**src/rtl/cpu_unit_pkg.sv**
```systemverilog
// Shared types for the CPU cache unit: bus address, MESI state, FSM states.
package definesPkg;

  localparam int NUM_LINES = 4;
  localparam int IDX_W     = 2;
  localparam int TAG_W     = 10;

  typedef struct packed {
    logic [3:0] Page_reference;
    logic [7:0] Address_code;
  } Taddress;

  typedef enum logic [1:0] {
    INV = 2'd0,
    SHR = 2'd1,
    EXC = 2'd2,
    MOD = 2'd3
  } Tmesi_state;

  typedef enum logic [2:0] {
    IDLE    = 3'd0,
    LOOKUP  = 3'd1,
    WB_REQ  = 3'd2,
    WB      = 3'd3,
    RD_REQ  = 3'd4,
    RD_WAIT = 3'd5,
    FILL    = 3'd6
  } Tcpu_state;

  // Tag is everything above the 2-bit line index.
  function automatic logic [TAG_W-1:0] addr_tag(input Taddress a);
    return {a.Page_reference, a.Address_code[7:2]};
  endfunction

  // Rebuild the full bus address of a resident line from its tag and index.
  function automatic Taddress tag_to_addr(input logic [TAG_W-1:0] tag,
                                          input logic [IDX_W-1:0] idx);
    Taddress a;
    a.Page_reference = tag[TAG_W-1 -: 4];
    a.Address_code   = {tag[5:0], idx};
    return a;
  endfunction

endpackage

```
**src/rtl/cpu_unit_cache_array.sv**
```systemverilog
// Four-line direct-mapped storage: data, tag and MESI state per line.
module cpu_cache_array
  import definesPkg::*;
(
  input  logic             clk,
  input  logic             reset,
  input  logic [IDX_W-1:0] rd_index,
  output logic [63:0]      rd_data,
  output logic [TAG_W-1:0] rd_tag,
  output Tmesi_state       rd_mesi,
  input  logic             we,
  input  logic [IDX_W-1:0] w_index,
  input  logic [63:0]      wdata,
  input  logic [TAG_W-1:0] w_tag,
  input  Tmesi_state       w_mesi
);

  logic [63:0]      data_q [NUM_LINES];
  logic [63:0]      data_d [NUM_LINES];
  logic [TAG_W-1:0] tag_q  [NUM_LINES];
  logic [TAG_W-1:0] tag_d  [NUM_LINES];
  Tmesi_state       mesi_q [NUM_LINES];
  Tmesi_state       mesi_d [NUM_LINES];

  assign rd_data = data_q[rd_index];
  assign rd_tag  = tag_q[rd_index];
  assign rd_mesi = mesi_q[rd_index];

  // Single write port updates one whole line (data, tag, state) at a time.
  always_comb begin
    data_d = data_q;
    tag_d  = tag_q;
    mesi_d = mesi_q;
    if (we) begin
      data_d[w_index] = wdata;
      tag_d[w_index]  = w_tag;
      mesi_d[w_index] = w_mesi;
    end
  end

  // Line storage; reset invalidates and clears every line.
  always_ff @(posedge clk) begin
    if (reset) begin
      for (int i = 0; i < NUM_LINES; i++) begin
        data_q[i] <= '0;
        tag_q[i]  <= '0;
        mesi_q[i] <= INV;
      end
    end else begin
      data_q <= data_d;
      tag_q  <= tag_d;
      mesi_q <= mesi_d;
    end
  end

endmodule

```
**src/rtl/cpu_unit.sv**
```systemverilog
// CPU-side cache controller: lookup, dirty-victim write-back, line fill.
//
// state   | meaning
// IDLE    | waiting for read_start / write_start
// LOOKUP  | compare latched address against its line
// WB_REQ  | requesting bus to write back a modified victim
// WB      | one-cycle write-back strobe; victim invalidated
// RD_REQ  | requesting bus to fetch the wanted line
// RD_WAIT | bus owned, waiting for read_mm_completed
// FILL    | line filled; finish read or merge write data
module cpu_unit
  import definesPkg::*;
(
  input  logic        clk,
  input  logic        reset,
  input  logic        gnt_CPU,
  input  logic [63:0] data_from_memory,
  input  Tmesi_state  rd_mesi_state,
  input  logic        read_mm_completed,
  output logic        req_CPU,
  output Taddress     addr_wanted_from_memory,
  output logic [63:0] wdata_to_memory,
  output logic        we_to_mm
);

  // Operation request, driven from outside the module.
  logic        read_start;
  logic        write_start;
  Taddress     address_to_read;
  logic [63:0] cpu_wdata;

  // Cache write port and operation result.
  logic [63:0] wdata;
  logic        we;
  logic [63:0] read_data;
  logic        op_done;

  Tcpu_state        state_q, state_d;
  logic             op_write_q, op_write_d;
  Taddress          addr_q, addr_d;
  logic [63:0]      cpu_wdata_q, cpu_wdata_d;
  logic [63:0]      read_data_q, read_data_d;
  logic             op_done_q, op_done_d;
  logic             req_q, req_d;
  Taddress          bus_addr_q, bus_addr_d;
  logic [63:0]      wb_data_q, wb_data_d;
  logic             we_mm_q, we_mm_d;

  logic [IDX_W-1:0] line_idx;
  logic [63:0]      line_data;
  logic [TAG_W-1:0] line_tag, w_tag;
  Tmesi_state       line_mesi, w_mesi;
  logic             hit;

  assign line_idx = addr_q.Address_code[IDX_W-1:0];
  assign hit      = (line_tag == addr_tag(addr_q)) && (line_mesi != INV);

  cpu_cache_array u_array (
    .clk      (clk),
    .reset    (reset),
    .rd_index (line_idx),
    .rd_data  (line_data),
    .rd_tag   (line_tag),
    .rd_mesi  (line_mesi),
    .we       (we),
    .w_index  (line_idx),
    .wdata    (wdata),
    .w_tag    (w_tag),
    .w_mesi   (w_mesi)
  );

  assign req_CPU                 = req_q;
  assign addr_wanted_from_memory = bus_addr_q;
  assign wdata_to_memory         = wb_data_q;
  assign we_to_mm                = we_mm_q;
  assign read_data               = read_data_q;
  assign op_done                 = op_done_q;

  // Next-state, next-output and cache write-port decode.
  always_comb begin
    state_d     = state_q;
    op_write_d  = op_write_q;
    addr_d      = addr_q;
    cpu_wdata_d = cpu_wdata_q;
    read_data_d = read_data_q;
    op_done_d   = 1'b0;
    req_d       = req_q;
    bus_addr_d  = bus_addr_q;
    wb_data_d   = '0;
    we_mm_d     = 1'b0;
    we          = 1'b0;
    wdata       = line_data;
    w_tag       = line_tag;
    w_mesi      = line_mesi;
    case (state_q)
      IDLE: begin
        if (read_start || write_start) begin
          op_write_d  = write_start && !read_start;
          addr_d      = address_to_read;
          cpu_wdata_d = cpu_wdata;
          state_d     = LOOKUP;
        end
      end
      LOOKUP: begin
        if (hit) begin
          if (op_write_q) begin
            we     = 1'b1;
            wdata  = cpu_wdata_q;
            w_mesi = MOD;
          end else begin
            read_data_d = line_data;
          end
          op_done_d = 1'b1;
          state_d   = IDLE;
        end else if (line_mesi == MOD) begin
          req_d      = 1'b1;
          bus_addr_d = tag_to_addr(line_tag, line_idx);
          state_d    = WB_REQ;
        end else begin
          req_d      = 1'b1;
          bus_addr_d = addr_q;
          state_d    = RD_REQ;
        end
      end
      WB_REQ: begin
        if (gnt_CPU) begin
          we_mm_d   = 1'b1;
          wb_data_d = line_data;
          state_d   = WB;
        end
      end
      WB: begin
        we         = 1'b1;
        w_mesi     = INV;
        bus_addr_d = addr_q;
        state_d    = RD_REQ;
      end
      RD_REQ: begin
        if (gnt_CPU) state_d = RD_WAIT;
      end
      RD_WAIT: begin
        if (read_mm_completed) begin
          we         = 1'b1;
          wdata      = data_from_memory;
          w_tag      = addr_tag(addr_q);
          w_mesi     = rd_mesi_state;
          req_d      = 1'b0;
          bus_addr_d = '0;
          state_d    = FILL;
        end
      end
      FILL: begin
        if (op_write_q) begin
          we     = 1'b1;
          wdata  = cpu_wdata_q;
          w_mesi = MOD;
        end else begin
          read_data_d = line_data;
        end
        op_done_d = 1'b1;
        state_d   = IDLE;
      end
      default: state_d = IDLE;
    endcase
    if (reset) we = 1'b0;
  end

  // FSM state and registered outputs.
  always_ff @(posedge clk) begin
    if (reset) begin
      state_q     <= IDLE;
      op_write_q  <= 1'b0;
      addr_q      <= '0;
      cpu_wdata_q <= '0;
      read_data_q <= '0;
      op_done_q   <= 1'b0;
      req_q       <= 1'b0;
      bus_addr_q  <= '0;
      wb_data_q   <= '0;
      we_mm_q     <= 1'b0;
    end else begin
      state_q     <= state_d;
      op_write_q  <= op_write_d;
      addr_q      <= addr_d;
      cpu_wdata_q <= cpu_wdata_d;
      read_data_q <= read_data_d;
      op_done_q   <= op_done_d;
      req_q       <= req_d;
      bus_addr_q  <= bus_addr_d;
      wb_data_q   <= wb_data_d;
      we_mm_q     <= we_mm_d;
    end
  end

endmodule

```
**config.mk**
```make
export PLATFORM = asap7
export DESIGN_NAME = cpu_unit
export DESIGN_NICKNAME = d
export VERILOG_FILES = /design/src/rtl/cpu_unit_pkg.sv /design/src/rtl/cpu_unit_cache_array.sv /design/src/rtl/cpu_unit.sv
export SDC_FILE = /design/constraint.sdc
export NUM_CORES = 1
export LEC_CHECK = 0
export ABC_AREA = 1
export BUFFER_PORTS_ARGS = -buffer_cell BUFx4_ASAP7_75t_R
export CAP_MARGIN = 20
export CORE_UTILIZATION = 68
export CORNER = TC
export DETAILED_ROUTE_END_ITERATION = 8
export GPL_ROUTABILITY_DRIVEN = 1
export PLACE_DENSITY = 0.9
export REMOVE_ABC_BUFFERS = 1
export SETUP_SLACK_MARGIN = 50.0
export SYNTH_ARGS = -nofsm -noshare
export SYNTH_HDL_FRONTEND = slang
export SYNTH_HIERARCHICAL = 1
export SYNTH_MINIMUM_KEEP_SIZE = 0
export SYNTH_SLANG_ARGS = --single-unit
```
**constraint.sdc**
```tcl
# times in ps, capacitances in fF
create_clock -name clk -period 550 [get_ports clk]
set_clock_uncertainty 10 [all_clocks]
set_input_delay 27.5 -clock clk [delete_from_list [all_inputs] [get_ports clk]]
set_output_delay 27.5 -clock clk [all_outputs]
set_load 2 [all_outputs]
```
**asap7_excerpts/config.mk**
```make
# Excerpt of asap7/config.mk
# A value set with ?= is a default, which the design's own settings replace.
export DONT_USE_CELLS          = *x1p*_ASAP7* *xp*_ASAP7*
export DONT_USE_CELLS          += SDF* ICG*
export IO_PLACER_H             ?= M4
export IO_PLACER_V             ?= M5
export PLACE_DENSITY ?= 0.60
export MIN_ROUTING_LAYER       ?= M2
export MIN_CLK_ROUTING_LAYER   ?= M4
export MAX_ROUTING_LAYER       ?= M7
```
**asap7_excerpts/tech.lef**
```lef
# Excerpt of asap7/lef/asap7_tech_1x_201209.lef
LAYER M1
  TYPE ROUTING ;
  DIRECTION VERTICAL ;
  PITCH 0.036 ;
  WIDTH 0.018 ;
END M1
LAYER M2
  TYPE ROUTING ;
  DIRECTION HORIZONTAL ;
  WIDTH 0.018 ;
  PITCH 0.045 0.036 ;
END M2
LAYER M3
  TYPE ROUTING ;
  DIRECTION VERTICAL ;
  PITCH 0.036 ;
  WIDTH 0.018 ;
END M3
LAYER M4
  TYPE ROUTING ;
  DIRECTION HORIZONTAL ;
  PITCH 0.048 ;
  WIDTH 0.024 ;
END M4
LAYER M5
  TYPE ROUTING ;
  DIRECTION VERTICAL ;
  PITCH 0.048 ;
  WIDTH 0.024 ;
END M5
LAYER M6
  TYPE ROUTING ;
  DIRECTION HORIZONTAL ;
  PITCH 0.064 ;
  WIDTH 0.032 ;
END M6
LAYER M7
  TYPE ROUTING ;
  DIRECTION VERTICAL ;
  PITCH 0.064 ;
  WIDTH 0.032 ;
  TYPE ROUTING ;
  DIRECTION VERTICAL ;
END M7
# Excerpt of asap7/lef/asap7sc7p5t_28_R_1x_220121a.lef
SITE asap7sc7p5t
  CLASS CORE ;
  SIZE 0.054 BY 0.270 ;
END asap7sc7p5t
```
**asap7_excerpts/setRC.tcl**
```tcl
# Excerpt of asap7/setRC.tcl
# kohm/um and fF/um, for estimates until the routed wires are extracted.
set_layer_rc -layer M2 -resistance 4.62311E-02 -capacitance 1.84542E-01
set_layer_rc -layer M3 -resistance 3.63251E-02 -capacitance 1.53955E-01
set_layer_rc -layer M4 -resistance 2.03083E-02 -capacitance 1.89434E-01
set_layer_rc -layer M5 -resistance 1.93005E-02 -capacitance 1.71593E-01
set_layer_rc -layer M6 -resistance 1.18619E-02 -capacitance 1.76146E-01
set_layer_rc -layer M7 -resistance 1.25311E-02 -capacitance 1.47030E-01
set_wire_rc -signal -resistance 3.23151E-02 -capacitance 1.73323E-01
set_wire_rc -clock -resistance 5.13971E-02 -capacitance 1.44549E-01
```
**asap7_excerpts/cells.lib**
```liberty
/* An excerpt, not the whole library; the values are those that the flow read. Cells: for some kinds
   of gate, the type with the most instances after synthesis of the first run. It also covers part
   of the worst setup path after synthesis of the first run. Some of that path's arcs have their
   delay table, in full. Where several tables fit an arc's edges, the slowest sets its delay; tables
   that set no delay on this path are left out. The other tables are samples, cut to their first
   index points. Units and nominal conditions, the same in each file, are given once. Other cells,
   attributes and tables are omitted. */
/* asap7/lib/NLDM/asap7sc7p5t_AO_RVT_TT_nldm_211120.lib.gz */
library (asap7sc7p5t_AO_RVT_TT_nldm_211120) {
  delay_model : table_lookup;
  capacitive_load_unit (1,ff);
  leakage_power_unit : "1pW";
  time_unit : "1ps";
  voltage_unit : "1V";
  nom_temperature : 25;
  nom_voltage : 0.7;
  operating_conditions (PVT_0P7V_25C) {
    process : 1;
    temperature : 25;
    voltage : 0.7;
  }
  cell (AOI21x1_ASAP7_75t_R) {
    area : 0.11664;
    leakage_power () {
      value : 126.959;
    }
    pin (Y) {
      direction : output;
      function : "(!A1 * !B) + (!A2 * !B)";
      max_capacitance : 23.04;
    }
    pin (A1) {
      direction : input;
      capacitance : 1.11252;
    }
    pin (A2) {
      direction : input;
      capacitance : 0.963289;
    }
    pin (B) {
      direction : input;
      capacitance : 1.13437;
    }
  }
}
/* asap7/lib/NLDM/asap7sc7p5t_INVBUF_RVT_TT_nldm_220122.lib.gz */
library (asap7sc7p5t_INVBUF_RVT_TT_nldm_211120) {
  lu_table_template (delay_template_7x7_x1) {
    variable_1 : input_net_transition;
    variable_2 : total_output_net_capacitance;
  }
  cell (BUFx3_ASAP7_75t_R) {
    area : 0.08748;
    pin (Y) {
      direction : output;
      function : "A";
      max_capacitance : 92.16;
      timing () {
        related_pin : "A";
        timing_sense : positive_unate;
        timing_type : combinational;
        cell_rise (delay_template_7x7_x1) {
          index_1 ("5, 10, 20, 40, 80, 160, 320");
          index_2 ("1.44, 2.88, 5.76, 11.52, 23.04, 46.08, 92.16");
          values ( \
            "15.3359, 17.743, 21.9643, 29.8402, 45.2127, 75.7325, 136.685", \
            "17.108, 19.5031, 23.7218, 31.6066, 46.9681, 77.5072, 138.462", \
            "20.3993, 22.7706, 26.961, 34.7612, 50.1283, 80.6707, 141.619", \
            "25.6271, 28.069, 32.3295, 40.228, 55.5787, 85.9752, 146.954", \
            "32.6833, 35.2581, 39.5581, 47.4627, 62.842, 93.3083, 154.336", \
            "41.9449, 44.8229, 49.3642, 57.2867, 72.6131, 103.187, 164.469", \
            "53.6869, 56.99, 62.0785, 70.2437, 85.4655, 115.86, 176.886" \
          );
        }
      }
    }
    pin (A) {
      direction : input;
      capacitance : 0.62959;
    }
  }
  cell (INVx1_ASAP7_75t_R) {
    area : 0.04374;
    leakage_power () {
      value : 51.1588;
    }
    pin (Y) {
      direction : output;
      function : "!A";
      max_capacitance : 46.08;
    }
    pin (A) {
      direction : input;
      capacitance : 0.619928;
    }
  }
}
/* asap7/lib/NLDM/asap7sc7p5t_OA_RVT_TT_nldm_211120.lib.gz */
library (asap7sc7p5t_OA_RVT_TT_nldm_211120) {
  lu_table_template (delay_template_7x7_x1) {
    variable_1 : input_net_transition;
    variable_2 : total_output_net_capacitance;
  }
  cell (OA21x2_ASAP7_75t_R) {
    area : 0.10206;
    pin (Y) {
      direction : output;
      function : "(A1 * B) + (A2 * B)";
      max_capacitance : 92.16;
      timing () {
        related_pin : "B";
        timing_sense : positive_unate;
        timing_type : combinational;
        when : "(A1 * !A2)";
        cell_rise (delay_template_7x7_x1) {
          index_1 ("5, 10, 20, 40, 80, 160, 320");
          index_2 ("1.44, 2.88, 5.76, 11.52, 23.04, 46.08, 92.16");
          values ( \
            "21.7928, 25.4705, 31.8497, 43.6419, 66.6094, 112.272, 203.448", \
            "22.9436, 26.6196, 33.0126, 44.8115, 67.7867, 113.45, 204.626", \
            "25.2324, 28.9025, 35.2839, 47.0827, 70.0692, 115.737, 206.917", \
            "29.2952, 33.0099, 39.4472, 51.2875, 74.2873, 119.955, 211.137", \
            "35.3927, 39.2085, 45.718, 57.6294, 80.7269, 126.425, 217.599", \
            "43.9124, 47.909, 54.5765, 66.5786, 89.7647, 135.739, 226.766", \
            "55.1543, 59.5648, 66.5564, 78.8002, 101.9, 147.681, 239.123" \
          );
        }
      }
    }
    pin (A1) {
      direction : input;
      capacitance : 0.554684;
    }
    pin (A2) {
      direction : input;
      capacitance : 0.584891;
    }
    pin (B) {
      direction : input;
      capacitance : 0.572654;
    }
  }
  cell (OAI21x1_ASAP7_75t_R) {
    area : 0.11664;
    leakage_power () {
      value : 140.085;
    }
    pin (Y) {
      direction : output;
      function : "(!A1 * !A2) + (!B)";
      max_capacitance : 46.08;
    }
    pin (A1) {
      direction : input;
      capacitance : 1.1124;
    }
    pin (A2) {
      direction : input;
      capacitance : 0.952497;
    }
    pin (B) {
      direction : input;
      capacitance : 1.25069;
    }
  }
}
/* asap7/lib/NLDM/asap7sc7p5t_SEQ_RVT_TT_nldm_220123.lib */
library (asap7sc7p5t_SEQ_RVT_TT_nldm_220123) {
  power_lut_template (passive_power_template_7x1) {
    variable_1 : input_transition_time;
  }
  cell (DFFHQNx1_ASAP7_75t_R) {
    area : 0.2916;
    leakage_power () {
      value : 229.737;
    }
    pin (QN) {
      direction : output;
      function : "IQN";
      max_capacitance : 46.08;
    }
    pin (CLK) {
      direction : input;
      capacitance : 0.474736;
      internal_power () {
        when : "(!D * !QN)";
        fall_power (passive_power_template_7x1) {
          index_1 ("5, 10, 20");
          values ( \
            "0.573837, 0.570405, 0.564506" \
          );
        }
      }
    }
    pin (D) {
      direction : input;
      capacitance : 0.558822;
    }
    ff (IQN,IQNN) {
      clocked_on : "CLK";
      next_state : "!D";
    }
  }
}
/* asap7/lib/NLDM/asap7sc7p5t_SIMPLE_RVT_TT_nldm_211120.lib.gz */
library (asap7sc7p5t_SIMPLE_RVT_TT_nldm_211120) {
  lu_table_template (delay_template_7x7_x1) {
    variable_1 : input_net_transition;
    variable_2 : total_output_net_capacitance;
  }
  cell (NAND2x1_ASAP7_75t_R) {
    area : 0.08748;
    leakage_power () {
      value : 91.2355;
    }
    pin (Y) {
      direction : output;
      function : "(!A) + (!B)";
      max_capacitance : 46.08;
    }
    pin (A) {
      direction : input;
      capacitance : 0.990183;
    }
    pin (B) {
      direction : input;
      capacitance : 0.990331;
    }
  }
  cell (NOR2x1_ASAP7_75t_R) {
    area : 0.08748;
    pin (Y) {
      direction : output;
      function : "(!A * !B)";
      max_capacitance : 46.08;
      timing () {
        related_pin : "A";
        timing_sense : negative_unate;
        timing_type : combinational;
        cell_rise (delay_template_7x7_x1) {
          index_1 ("5, 10, 20, 40, 80, 160, 320");
          index_2 ("0.72, 1.44, 2.88, 5.76, 11.52, 23.04, 46.08");
          values ( \
            "9.49606, 12.3667, 18.0219, 29.2492, 51.6506, 96.4158, 185.878", \
            "11.0345, 13.9278, 19.6124, 30.8605, 53.2708, 98.0424, 187.542", \
            "13.4771, 16.6966, 22.4117, 33.688, 56.1423, 100.93, 190.424", \
            "16.7342, 20.6124, 27.3509, 39.1046, 61.6119, 106.296, 196.011", \
            "20.8504, 25.9927, 34.468, 48.3573, 72.3288, 116.989, 206.751", \
            "25.2769, 32.434, 43.7216, 61.7229, 90.5384, 138.6, 228.136", \
            "29.8446, 39.6717, 55.2448, 79.5158, 115.908, 174.668, 271.132" \
          );
        }
      }
    }
    pin (A) {
      direction : input;
      capacitance : 1.00136;
    }
    pin (B) {
      direction : input;
      capacitance : 1.01718;
    }
  }
}
```
### Cells and area after synthesis of the first run, for the excerpt's cell types

Instances and area:

| cell type | number | area of all instances (µm²) |
|---|---|---|
| INVx1 | 391 | 17.102 |
| DFFHQNx1 | 383 | 111.683 |
| OAI21x1 | 317 | 36.975 |
| NAND2x1 | 237 | 20.733 |
| AOI21x1 | 232 | 27.060 |
| OA21x2 | 161 | 16.432 |
| NOR2x1 | 109 | 9.535 |
| BUFx3 | 39 | 3.412 |
| types not in the excerpt (22) | 722 | 79.096 |
| total | 2591 | 322.028 |

### Worst setup path after synthesis of the first run, arc by arc

Ideal clock, no wire load.

| start of the path | value |
|---|---|
| kind | register to register |
| clock arrival at the launching flip-flop | 0.0 ps |

Arcs:

| cell type | pins | transitions | input transition (ps) | load capacitance (fF) | arc delay (ps) | output arrival (ps) |
|---|---|---|---|---|---|---|
| DFFHQNx1 | CLK -> QN | rise -> fall | 0.0 | 3.35 | 59.2 | 59.2 |
| INVx2 | A -> Y | fall -> rise | 37.9 | 4.69 | 24.3 | 83.5 |
| OA21x2 | B -> Y | rise -> rise | 28.9 | 3.29 | 31.6 | 115.1 |
| NAND2x2 | B -> Y | rise -> fall | 20.8 | 2.40 | 12.4 | 127.6 |
| BUFx3 | A -> Y | fall -> fall | 14.2 | 6.30 | 26.5 | 154.1 |
| NOR2x1 | A -> Y | fall -> rise | 18.7 | 0.53 | 12.3 | 166.4 |
| AND2x2 | B -> Y | rise -> rise | 15.8 | 7.67 | 36.6 | 202.9 |
| INVx2 | A -> Y | rise -> fall | 38.8 | 1.01 | 11.1 | 214.0 |
| NOR2x1 | B -> Y | fall -> rise | 11.9 | 0.63 | 9.8 | 223.8 |
| BUFx3 | A -> Y | rise -> rise | 11.4 | 6.65 | 25.4 | 249.2 |
| BUFx12f | A -> Y | rise -> rise | 23.6 | 12.00 | 23.8 | 273.1 |
| BUFx4f | A -> Y | rise -> rise | 14.6 | 12.92 | 30.4 | 303.5 |
| NAND3x1 | A -> Y | rise -> fall | 32.2 | 0.96 | 13.2 | 316.7 |
| AOI21x1 | A2 -> Y | fall -> rise | 16.7 | 0.56 | 12.6 | 329.3 |

| at the end point | value |
|---|---|
| data arrival time | 329.3 ps |
| data required time | 518.5 ps |
| setup slack | 189.2 ps |

==> flow_summary.json, run 1 <==
{
  "r2r_start": "state_q[1]",
  "h-tree-depth": 1,
  "dr.first_iter.drc_count": 389,
  "area_delta_synth_final_pct": 3.95,
  "yosysSeqAreaShare": 0.347,
  "core.rowCount": 80,
  "m4WireLength_um": 521,
  "core_area_um2": 469,
  "pwr_density_cell_mw_per_mm2": 4800,
  "period_share": 0.801,
  "cts-root-buf": "BUFx8",
  "ys_types": 30,
  "slew_headroom": -1.22,
  "hold_viol": 0,
  "synth_area_leaders": "DFFHQNx1, OAI21x1, AOI21x1",
  "finish.utilization": 0.714,
  "layout_commonest_cell": "INVx1",
  "viasPerCell": 7.57,
  "hold_path_depth": 6,
  "diodes": 0,
  "wl_per_cell_um": 2.14,
  "worst-r2r-setup-slack_ps": 110,
  "yosysTopAreaCell": "DFFHQNx1",
  "ir_drop_v": 0.00348,
  "reg2reg_depth": 9,
  "path_common_cell": "NAND2x2",
  "die_area_um2": 565,
  "grt_start_max_net_pins": 305,
  "min_path_type": "input pin to flop",
  "outcome": "finished with violations",
  "final_cell_mix": "INVx1, DFFHQNx1, OAI21x1",
  "r2r-end": "u_array/data_q[201]",
  "fmaxAchievable_mhz": 2270,
  "vias": 20847,
  "synth.avg_cell_area_um2": 0.124,
  "drc": 0,
  "cp.arrival_ps": 500,
  "track_usage": 0.125,
  "min_period_ps": 440,
  "cts_num_sinks": 383,
  "tightest_slew_ps": 711,
  "ys_seq_elements": 383,
  "critPathMaxStageDelay_ps": 87,
  "synth-async-reset-ratio": 0,
  "synth_top_area_frac": 0.347,
  "first_pass_iters": 4,
  "grt_pass1_vias": 20100,
  "dp_hpwl_um": 3370,
  "numCtsBuffers": 21,
  "gp_congestion": 0.550,
  "crit_type": "flop to flop",
  "maxCapViolCount": 0,
  "clk_path_buf_depth": 3,
  "finish.net_count": 2650,
  "die_h_um": 23.8,
  "failed_checks": "slew limit",
  "final-setup-viol-count": 0,
  "worstSetupStartpointType": "flop",
  "hold_buffers": 8,
  "wl_m2_um": 2190,
  "grt_pass1_wl_um": 9560,
  "wl_m3_um": 3070,
  "worst_ep_required_time_ps": 609,
  "drive_gt1_frac": 0.236,
  "overflow": 0,
  "pre_cts_slack_ps": 138,
  "synth.yosys.warnings": 349,
  "end_kind": "flop",
  "power_leakage_uw": 0.310,
  "post-cts-setup-buffers": 0,
  "cp_cell_sequence": "AND2x4 -> INVx2 -> NAND2x2 -> NOR2x1 -> AND2x2 -> NAND2x2 -> BUFx6f -> OAI21x1 -> AOI21x1",
  "initial_core_util": 0.687,
  "drt.antenna.violating_nets": 0,
  "pin_count": 148,
  "worstHoldStart": "read_mm_completed",
  "worst_slack_ps": 110,
  "die_w_um": 23.8,
  "slowest_stage": "DFFHQNx1",
  "synth_ff_type": "DFFHQNx1",
  "cp_max_fo": 40,
  "slew_viol_final": 327,
  "rsz0062_at_grt": "no",
  "post_cts_resized": 0,
  "wl_um": 5900,
  "netlist_area_um2": 322,
  "port_buffers": 145,
  "clk_pin_slew_ps": 17,
  "holdPathEnd": "req_CPU",
  "cts_tree": "done",
  "synth_cells": 2591,
  "insertion_delay_ps": 91
}
[cells by family after synthesis]
kind of cell           count (synthesis)  synth area share
DFF                                  383             0.347
and+or+nand+nor                      736             0.237
AOI/OAI and AO/OA                    853             0.303
buffers and inverters                618             0.113
other                                  1          0.000136
[per-layer routing]
| metal | vias up | GRT usage | part of all wire |
|---|---|---|---|
| M1 | 8229 | - | - |
| M2 | 11427 | 0.289 | 0.37 |
| M3 | 1065 | 0.277 | 0.52 |
| M4 | 126 | 0.0201 | 0.088 |
| M5 | 0 | 0.0178 | 0.021 |
| M6 | 0 | 0 | 0 |
| M7 | - | 0 | 0 |
[critical path, delay by kind of cell (launching register included)]
| kind | cells | cell delay (ps) |
|---|---|---|
| AOI/OAI and AO/OA | 2 | 40 |
| buffers and inverters | 2 | 60 |
| DFF | 1 | 87 |
| and+or+nand+nor | 5 | 176 |
[worst max-delay path by stage]
stage                     from                   to  cells past startpoint
floorplan           state_q[1]  u_array/data_q[192]                      8
global placement         reset  u_array/data_q[202]                      9
detailed placement       reset  u_array/data_q[208]                      8
CTS                 state_q[1]  u_array/data_q[208]                      9
global route        state_q[1]  u_array/data_q[208]                      9
finish              state_q[1]  u_array/data_q[201]                      9
[Yosys cell counts (57+ instances only)]
cell      number
AND2x2       215
AO21x1        57
AOI21x1      232
AOI22x1       76
BUFx2        145
DFFHQNx1     383
INVx1        391
NAND2x1      237
NAND3x1      152
NOR2x1       109
OA21x2       161
OAI21x1      317
[power breakdown]
group	switching, uW	internal (uW)	total, uW
combinational	125	61.9	187
clock	285	298	584
sequential	3.11	834	837
total	413	1190	1610
[state kept, by name, summed over array words and instances (netlist names)]
signal	flops
state_q	3
u_array/tag_q	40
addr_wanted_from_memory	10
we_to_mm	1
wdata_to_memory	64
req_CPU	1
u_array/data_q	256
u_array/mesi_q	8
[per-stage QoR]
step	TNS [ps]	instance area (um^2)	std cells	hold slack (ps)	total power, uW
4_1_cts	0	335	2753	3.31	1600
5_1_grt	0	335	2753	5.11	1640
3_3_place_gp	0	326	2709	53.3	1040
2_1_floorplan	-39901	304	2384	12.2	1010
3_5_place_dp	0	326	2709	53.6	1040
6_report	0	335	2753	7.64	1610
[cell type report]
class                           instances  area, um^2
Multi-Input combinational cell       1589         174
Fill cell                            2303         134
Sequential cell                       383         112
Timing Repair Buffer                  173        18.1
Inverter                              399        17.6
Clock buffer                           32        7.86
Tap cell                              160        4.67
Tie cell                               13       0.569
Clock inverter                          4       0.321
(Power assumes the default switching activity.)
==> run 2, diff against run 1 <==
--- a/config.mk
+++ b/config.mk
@@ -5,14 +5,14 @@
 export SDC_FILE = /design/constraint.sdc
 export NUM_CORES = 1
 export LEC_CHECK = 0
-export ABC_AREA = 1
+export ABC_AREA = 0
 export BUFFER_PORTS_ARGS = -buffer_cell BUFx4_ASAP7_75t_R
 export CAP_MARGIN = 20
-export CORE_UTILIZATION = 68
+export CORE_UTILIZATION = 63
 export CORNER = TC
 export DETAILED_ROUTE_END_ITERATION = 8
 export GPL_ROUTABILITY_DRIVEN = 1
-export PLACE_DENSITY = 0.9
+export PLACE_DENSITY = 0.84
 export REMOVE_ABC_BUFFERS = 1
 export SETUP_SLACK_MARGIN = 50.0
 export SYNTH_ARGS = -nofsm -noshare
==> constraint.sdc (replaced) <==
# times in ps, capacitances in fF
create_clock -name clk -period 410 [get_ports clk]
set_clock_uncertainty 10 [all_clocks]
set_input_delay 20.5 -clock clk [delete_from_list [all_inputs] [get_ports clk]]
set_output_delay 20.5 -clock clk [all_outputs]
set_load 2 [all_outputs]
==> flow_summary.json, run 2 <==
{
  "vias": 20300,
  "cts_num_sinks": 383,
  "pin_count": 148,
  "synth_area_leaders": "DFFHQNx1, OA211x2, AO21x1",
  "pre_cts_slack_ps": 46.8,
  "finish.utilization": 0.678,
  "synth_comb_area_leader": "simple AND/OR/NAND/NOR gates",
  "dr.first_iter.drc_count": 634,
  "synth_fa_ha_area_frac": 0,
  "end_kind": "flop",
  "reg2reg_depth": 9,
  "power.total_uw": 2120,
  "worst_ep_required_time_ps": 494,
  "worstSetupStartpointType": "flop",
  "synth_ff_type": "DFFHQNx1",
  "tightest_slew_ps": 706,
  "drt.antenna.violating_nets": 0,
  "ir_drop_v": 0.00311,
  "min_path_type": "input pin to flop",
  "grt_pass1_vias": 18210,
  "synth_most_common_cell": "DFFHQNx1",
  "initial_core_util": 0.636,
  "grt_pass1_wl_um": 9070,
  "synth_top_area_frac": 0.405,
  "period_share": 0.861,
  "yosysTopAreaCell": "DFFHQNx1",
  "die_area_um2": 525,
  "worstHoldStart": "data_from_memory[39]",
  "finish.net_count": 2388,
  "slew_headroom": -1.21,
  "clk_path_buf_depth": 3,
  "clk_pin_slew_ps": 16,
  "cp-endpoint": "u_array/data_q[240]",
  "largest_reg_flops": 256,
  "synth-async-reset-ratio": 0,
  "fmaxAchievable_mhz": 2830,
  "cts_tree": "done",
  "r2r-end": "u_array/data_q[240]",
  "power_leakage_uw": 0.302,
  "hold_viol": 0,
  "slew_viol_final": 439,
  "synth.yosys.warnings": 349,
  "drive_gt1_frac": 0.344,
  "track_usage": 0.128,
  "cp.arrival_ps": 437,
  "synth.avg_cell_area_um2": 0.122,
  "dp_hpwl_um": 3040,
  "die_h_um": 22.9,
  "synth_cells": 2267,
  "insertion_delay_ps": 104,
  "synthXorXnorAreaFrac": 0.000582,
  "yosysSeqAreaShare": 0.405,
  "crit_type": "flop to flop",
  "worst_slack_ps": 57.0,
  "synth_simple_gate_area_frac": 0.242,
  "core.rowCount": 77,
  "ys_seq_elements": 383,
  "port_buffers": 145,
  "h-tree-depth": 2,
  "r2r_start": "state_q[2]",
  "grt_start_max_net_pins": 305,
  "rsz0062_at_grt": "no",
  "outcome": "finished with violations",
  "wl_per_cell_um": 2.32,
  "final-setup-viol-count": 0,
  "netlist_area_um2": 276,
  "diodes": 0,
  "regMostFlops": "u_array/data_q",
  "wl_um": 5800,
  "failed_checks": "slew limit",
  "viasPerCell": 8.11,
  "pwr_density_cell_mw_per_mm2": 7210,
  "first_pass_iters": 5,
  "cp_max_fo": 25,
  "drc": 0,
  "maxCapViolCount": 0,
  "ys_types": 33,
  "layout_commonest_cell": "DFFHQNx1",
  "area_delta_synth_final_pct": 6.65,
  "final_cell_mix": "DFFHQNx1, INVx1, OA211x2",
  "synth_compound_area_frac": 0.233,
  "core_area_um2": 433,
  "die_w_um": 22.9,
  "gp_congestion": 0.551,
  "worst-r2r-setup-slack_ps": 57,
  "ys_top_cells_by_count": "DFFHQNx1, INVx1, OA211x2",
  "overflow": 0,
  "crit_start": "state_q[2]",
  "cts-root-buf": "BUFx4",
  "min_period_ps": 353,
  "numCtsBuffers": 45
}
[run 2: cell types whose count changed in the layout (fill, tap and decap cells not counted), sizes merged, moves of 79 or more]
cell / before / now
OAI21: 317 / 2
OA211: 0 / 304
AO21: 67 / 306
AOI21: 232 / 0
OA21: 161 / 1
NAND3: 154 / 1
BUF: 205 / 299
INV: 403 / 316
NAND2: 240 / 156
OR4: 0 / 79
[run 2: cell type report]
cell class | instances | area (um^2)
Timing Repair inverter | 1 | 0.0583
Sequential cell | 383 | 112
Timing Repair Buffer | 223 | 21.3
Fill cell | 2256 | 139
Tie cell | 10 | 0.437
Clock inverter | 1 | 0.0729
Clock buffer | 76 | 10.8
Inverter | 314 | 13.9
Multi-Input combinational cell | 1340 | 131
Tap cell | 154 | 4.49
[run 2: stage by stage]
| stage | hold slack, ps | setup TNS [ps] | area (um^2) | instances |
|---|---|---|---|---|
| 2_1_floorplan | 23.8 | -17955 | 257 | 2047 |
| 3_3_place_gp | 65.3 | 0 | 279 | 2366 |
| 3_5_place_dp | 65.1 | 0 | 279 | 2366 |
| 4_1_cts | 0.0195 | 0 | 291 | 2468 |
| 5_1_grt | 0.0868 | 0 | 294 | 2502 |
| 6_report | 4.57 | 0 | 294 | 2502 |
[run 2: cell families (layout without fill, tap and decap cells)]
| kind of cell | count (synthesis) | after routing |
|---|---|---|
| compound gates | 620 | 620 |
| xor+xnor | 1 | 1 |
| flops | 383 | 383 |
| buf+inv | 543 | 615 |
| simple gates | 719 | 719 |
| other cells | 1 | 10 |
[run 2: metal layers]
layer | vias to the layer above | wire [um] | GRT usage
M1 | 7800 | - | -
M2 | 10560 | 2050 | 0.308
M3 | 1750 | 2830 | 0.260
M4 | 190 | 774 | 0.0298
M5 | 0 | 156 | 0.0275
M6 | 0 | 0 | 0
M7 | - | 0 | 0
[run 2: report_power, final]
group | total, uW | switching [uW] | internal, uW
sequential | 1110 | 0.000000000000858 | 1110
clock | 872 | 392 | 480
combinational | 138 | 87.6 | 50.2
total | 2120 | 480 | 1640
[run 2: worst min-delay path by stage]
stage	end	slack, ps	depth (start not counted)
after floorplan	u_array/data_q[128]	24	2
after global placement	u_array/data_q[152]	65	2
after global routing	u_array/data_q[216]	0.09	5
after detailed placement	u_array/data_q[135]	65	2
after CTS	u_array/data_q[218]	0.02	5
final	u_array/data_q[231]	5	5
[run 2: worst max-delay path, stage by stage (launching register included)]
cell	delay (ps)
DFFHQNx2	78
INVx2	21
AND2x2	27
AO21x1	22
NAND2x1	17
NOR2x2	25
INVx4	23
BUFx6f	33
OR4x1	41
OA211x2	36
[run 2: what timing repair did]
action                     4_1_cts  5_1_grt
pin swaps                        0        0
hold buffers                    24       34
resized for setup                2        5
hold endpoints to repair        33       34
cloned                           1        0
setup endpoints to repair       64       72
setup buffers                    0        0
==> run 3, diff against run 2 <==
--- a/config.mk
+++ b/config.mk
@@ -10,6 +10,7 @@
 export CAP_MARGIN = 20
 export CORE_UTILIZATION = 63
 export CORNER = TC
+export CTS_BUF_LIST = BUFx4_ASAP7_75t_R
 export DETAILED_ROUTE_END_ITERATION = 8
 export GPL_ROUTABILITY_DRIVEN = 1
 export PLACE_DENSITY = 0.84
==> flow_summary.json, run 3 (same netlist as run 2, synthesis figures left out) <==
{
  "cts-root-buf": "BUFx4",
  "drt.antenna.violating_nets": 0,
  "hold_path_depth": 5,
  "nFillCells": 2306,
  "clk_path_buf_depth": 3,
  "h-tree-depth": 3,
  "outcome": "finished with violations",
  "cp_cell_sequence": "INVx1 -> AND2x2 -> AO21x1 -> NAND2x1 -> NOR2x2 -> INVx4 -> BUFx6f -> OR4x1 -> OA211x2",
  "die_h_um": 22.9,
  "drive_gt1_frac": 0.338,
  "power_leakage_uw": 0.297,
  "r2r-end": "u_array/data_q[240]",
  "cp.arrival_ps": 435,
  "overflow": 0,
  "area_delta_synth_final_pct": 5.21,
  "crit_type": "flop to flop",
  "tightest_slew_ps": 705,
  "regMostFlops": "u_array/data_q",
  "cts_tree": "done",
  "whs_ps": 6.24,
  "failed_checks": "slew limit",
  "finish.net_count": 2368,
  "worstSetupStartpointType": "flop",
  "pwr_density_cell_mw_per_mm2": 7050,
  "die_w_um": 22.9,
  "dp_hpwl_um": 3040,
  "vias": 20351,
  "cts_num_sinks": 383,
  "critPathMaxStageDelay_ps": 71,
  "worstHoldStart": "data_from_memory[0]",
  "worst-r2r-setup-slack_ps": 57,
  "drc": 0,
  "slew_headroom": -1.20,
  "worst_ep_required_time_ps": 492,
  "pin_count": 148,
  "final_cell_mix": "DFFHQNx1, INVx1, OA211x2",
  "core_area_um2": 433,
  "wl_um": 5820,
  "core.rowCount": 77,
  "slowest_stage": "DFFHQNx2",
  "layout_commonest_cell": "DFFHQNx1",
  "rsz0062_at_grt": "no",
  "largest_reg_flops": 256,
  "holdPathEnd": "u_array/data_q[192]",
  "initial_core_util": 0.636,
  "numCtsBuffers": 68,
  "slew_viol_final": 402,
  "final-setup-viol-count": 0,
  "insertion_delay_ps": 101,
  "min_period_ps": 353,
  "diodes": 0,
  "grt_start_max_net_pins": 305,
  "wl_per_cell_um": 2.35,
  "hold_viol": 0,
  "track_usage": 0.129,
  "first_pass_iters": 4,
  "gp_congestion": 0.551,
  "fmaxAchievable_mhz": 2830,
  "port_buffers": 145,
  "ir_drop_v": 0.00292,
  "end_kind": "flop",
  "grt_pass1_vias": 18373,
  "period_share": 0.861,
  "maxCapViolCount": 0,
  "min_path_type": "input pin to flop",
  "power.total_uw": 2040,
  "reg2reg_depth": 9,
  "dr.first_iter.drc_count": 698,
  "clk_pin_slew_ps": 17,
  "cp_max_fo": 25,
  "die_area_um2": 525,
  "r2r_start": "state_q[2]",
  "grt_pass1_wl_um": 9120,
  "viasPerCell": 8.20
}
run 3: metrics by stage:
| stage | setup TNS (ps) | area (um^2) | setup slack (ps) | cells | utilization |
|---|---|---|---|---|---|
| global placement | 0 | 279 | 53.4 | 2366 | 0.643 |
| finish | 0 | 290 | 56.8 | 2482 | 0.669 |
| CTS | 0 | 290 | 57.9 | 2479 | 0.668 |
| floorplan | -17955 | 257 | -236 | 2047 | - |
| global route | 0 | 290 | 51.7 | 2482 | 0.669 |
| detailed placement | 0 | 279 | 46.8 | 2366 | 0.643 |
run 3: worst max-delay path: cells and delay by family, from the launching register on:
family	cells	cell delay [ps]
buffers and inverters	3	83
flip-flops	1	71
AND/OR/NAND/NOR	4	113
AO/OA/AOI/OAI	2	58
run 3: layout make-up:
type | count | area (um^2) | share of cell area
Sequential cell | 383 | 112 | 0.385
Multi-Input combinational cell | 1340 | 131 | 0.452
Inverter | 314 | 13.9 | 0.0479
Tap cell | 154 | 4.49 | 0.0155
Tie cell | 10 | 0.437 | 0.00151
Clock buffer | 97 | 9.90 | 0.0341
Clock inverter | 3 | 0.175 | 0.000603
Timing Repair Buffer | 180 | 18.2 | 0.0627
Timing Repair inverter | 1 | 0.0583 | 0.000201
run 3: power breakdown:
part | internal (uW) | switching, uW
clock network | 420 | 387
logic | 43.7 | 86.0
registers | 1110 | 0.000000000000860
total | 1570 | 473
run 3: worst max-delay path by stage:
stage / startpoint / slack (ps) / depth (start not counted) / end
after floorplan: state_q[2] / -236 / 7 / u_array/data_q[192]
final: state_q[2] / 57 / 9 / u_array/data_q[240]
after detailed placement: state_q[2] / 47 / 9 / u_array/data_q[249]
after CTS: state_q[2] / 58 / 8 / u_array/data_q[208]
after global placement: state_q[2] / 53 / 9 / u_array/data_q[192]
after global routing: state_q[2] / 52 / 9 / u_array/data_q[249]
run 3: per-layer routing:
metal	track usage	wire length (um)	vias up
M7	0	0	-
M6	0	0	0
M5	0.0301	152	0
M4	0.0306	750	192
M3	0.262	2820	1655
M2	0.308	2100	10744
M1	-	-	7760
run 3: what timing repair did:
| action | in CTS | in global routing |
|---|---|---|
| hold buffers | 12 | 1 |
| endpoints found under the hold margin | 16 | 1 |
| cloned | 1 | 0 |
| endpoints found under the setup margin | 69 | 68 |
| gates resized for setup | 3 | 3 |
| setup buffers | 0 | 2 |
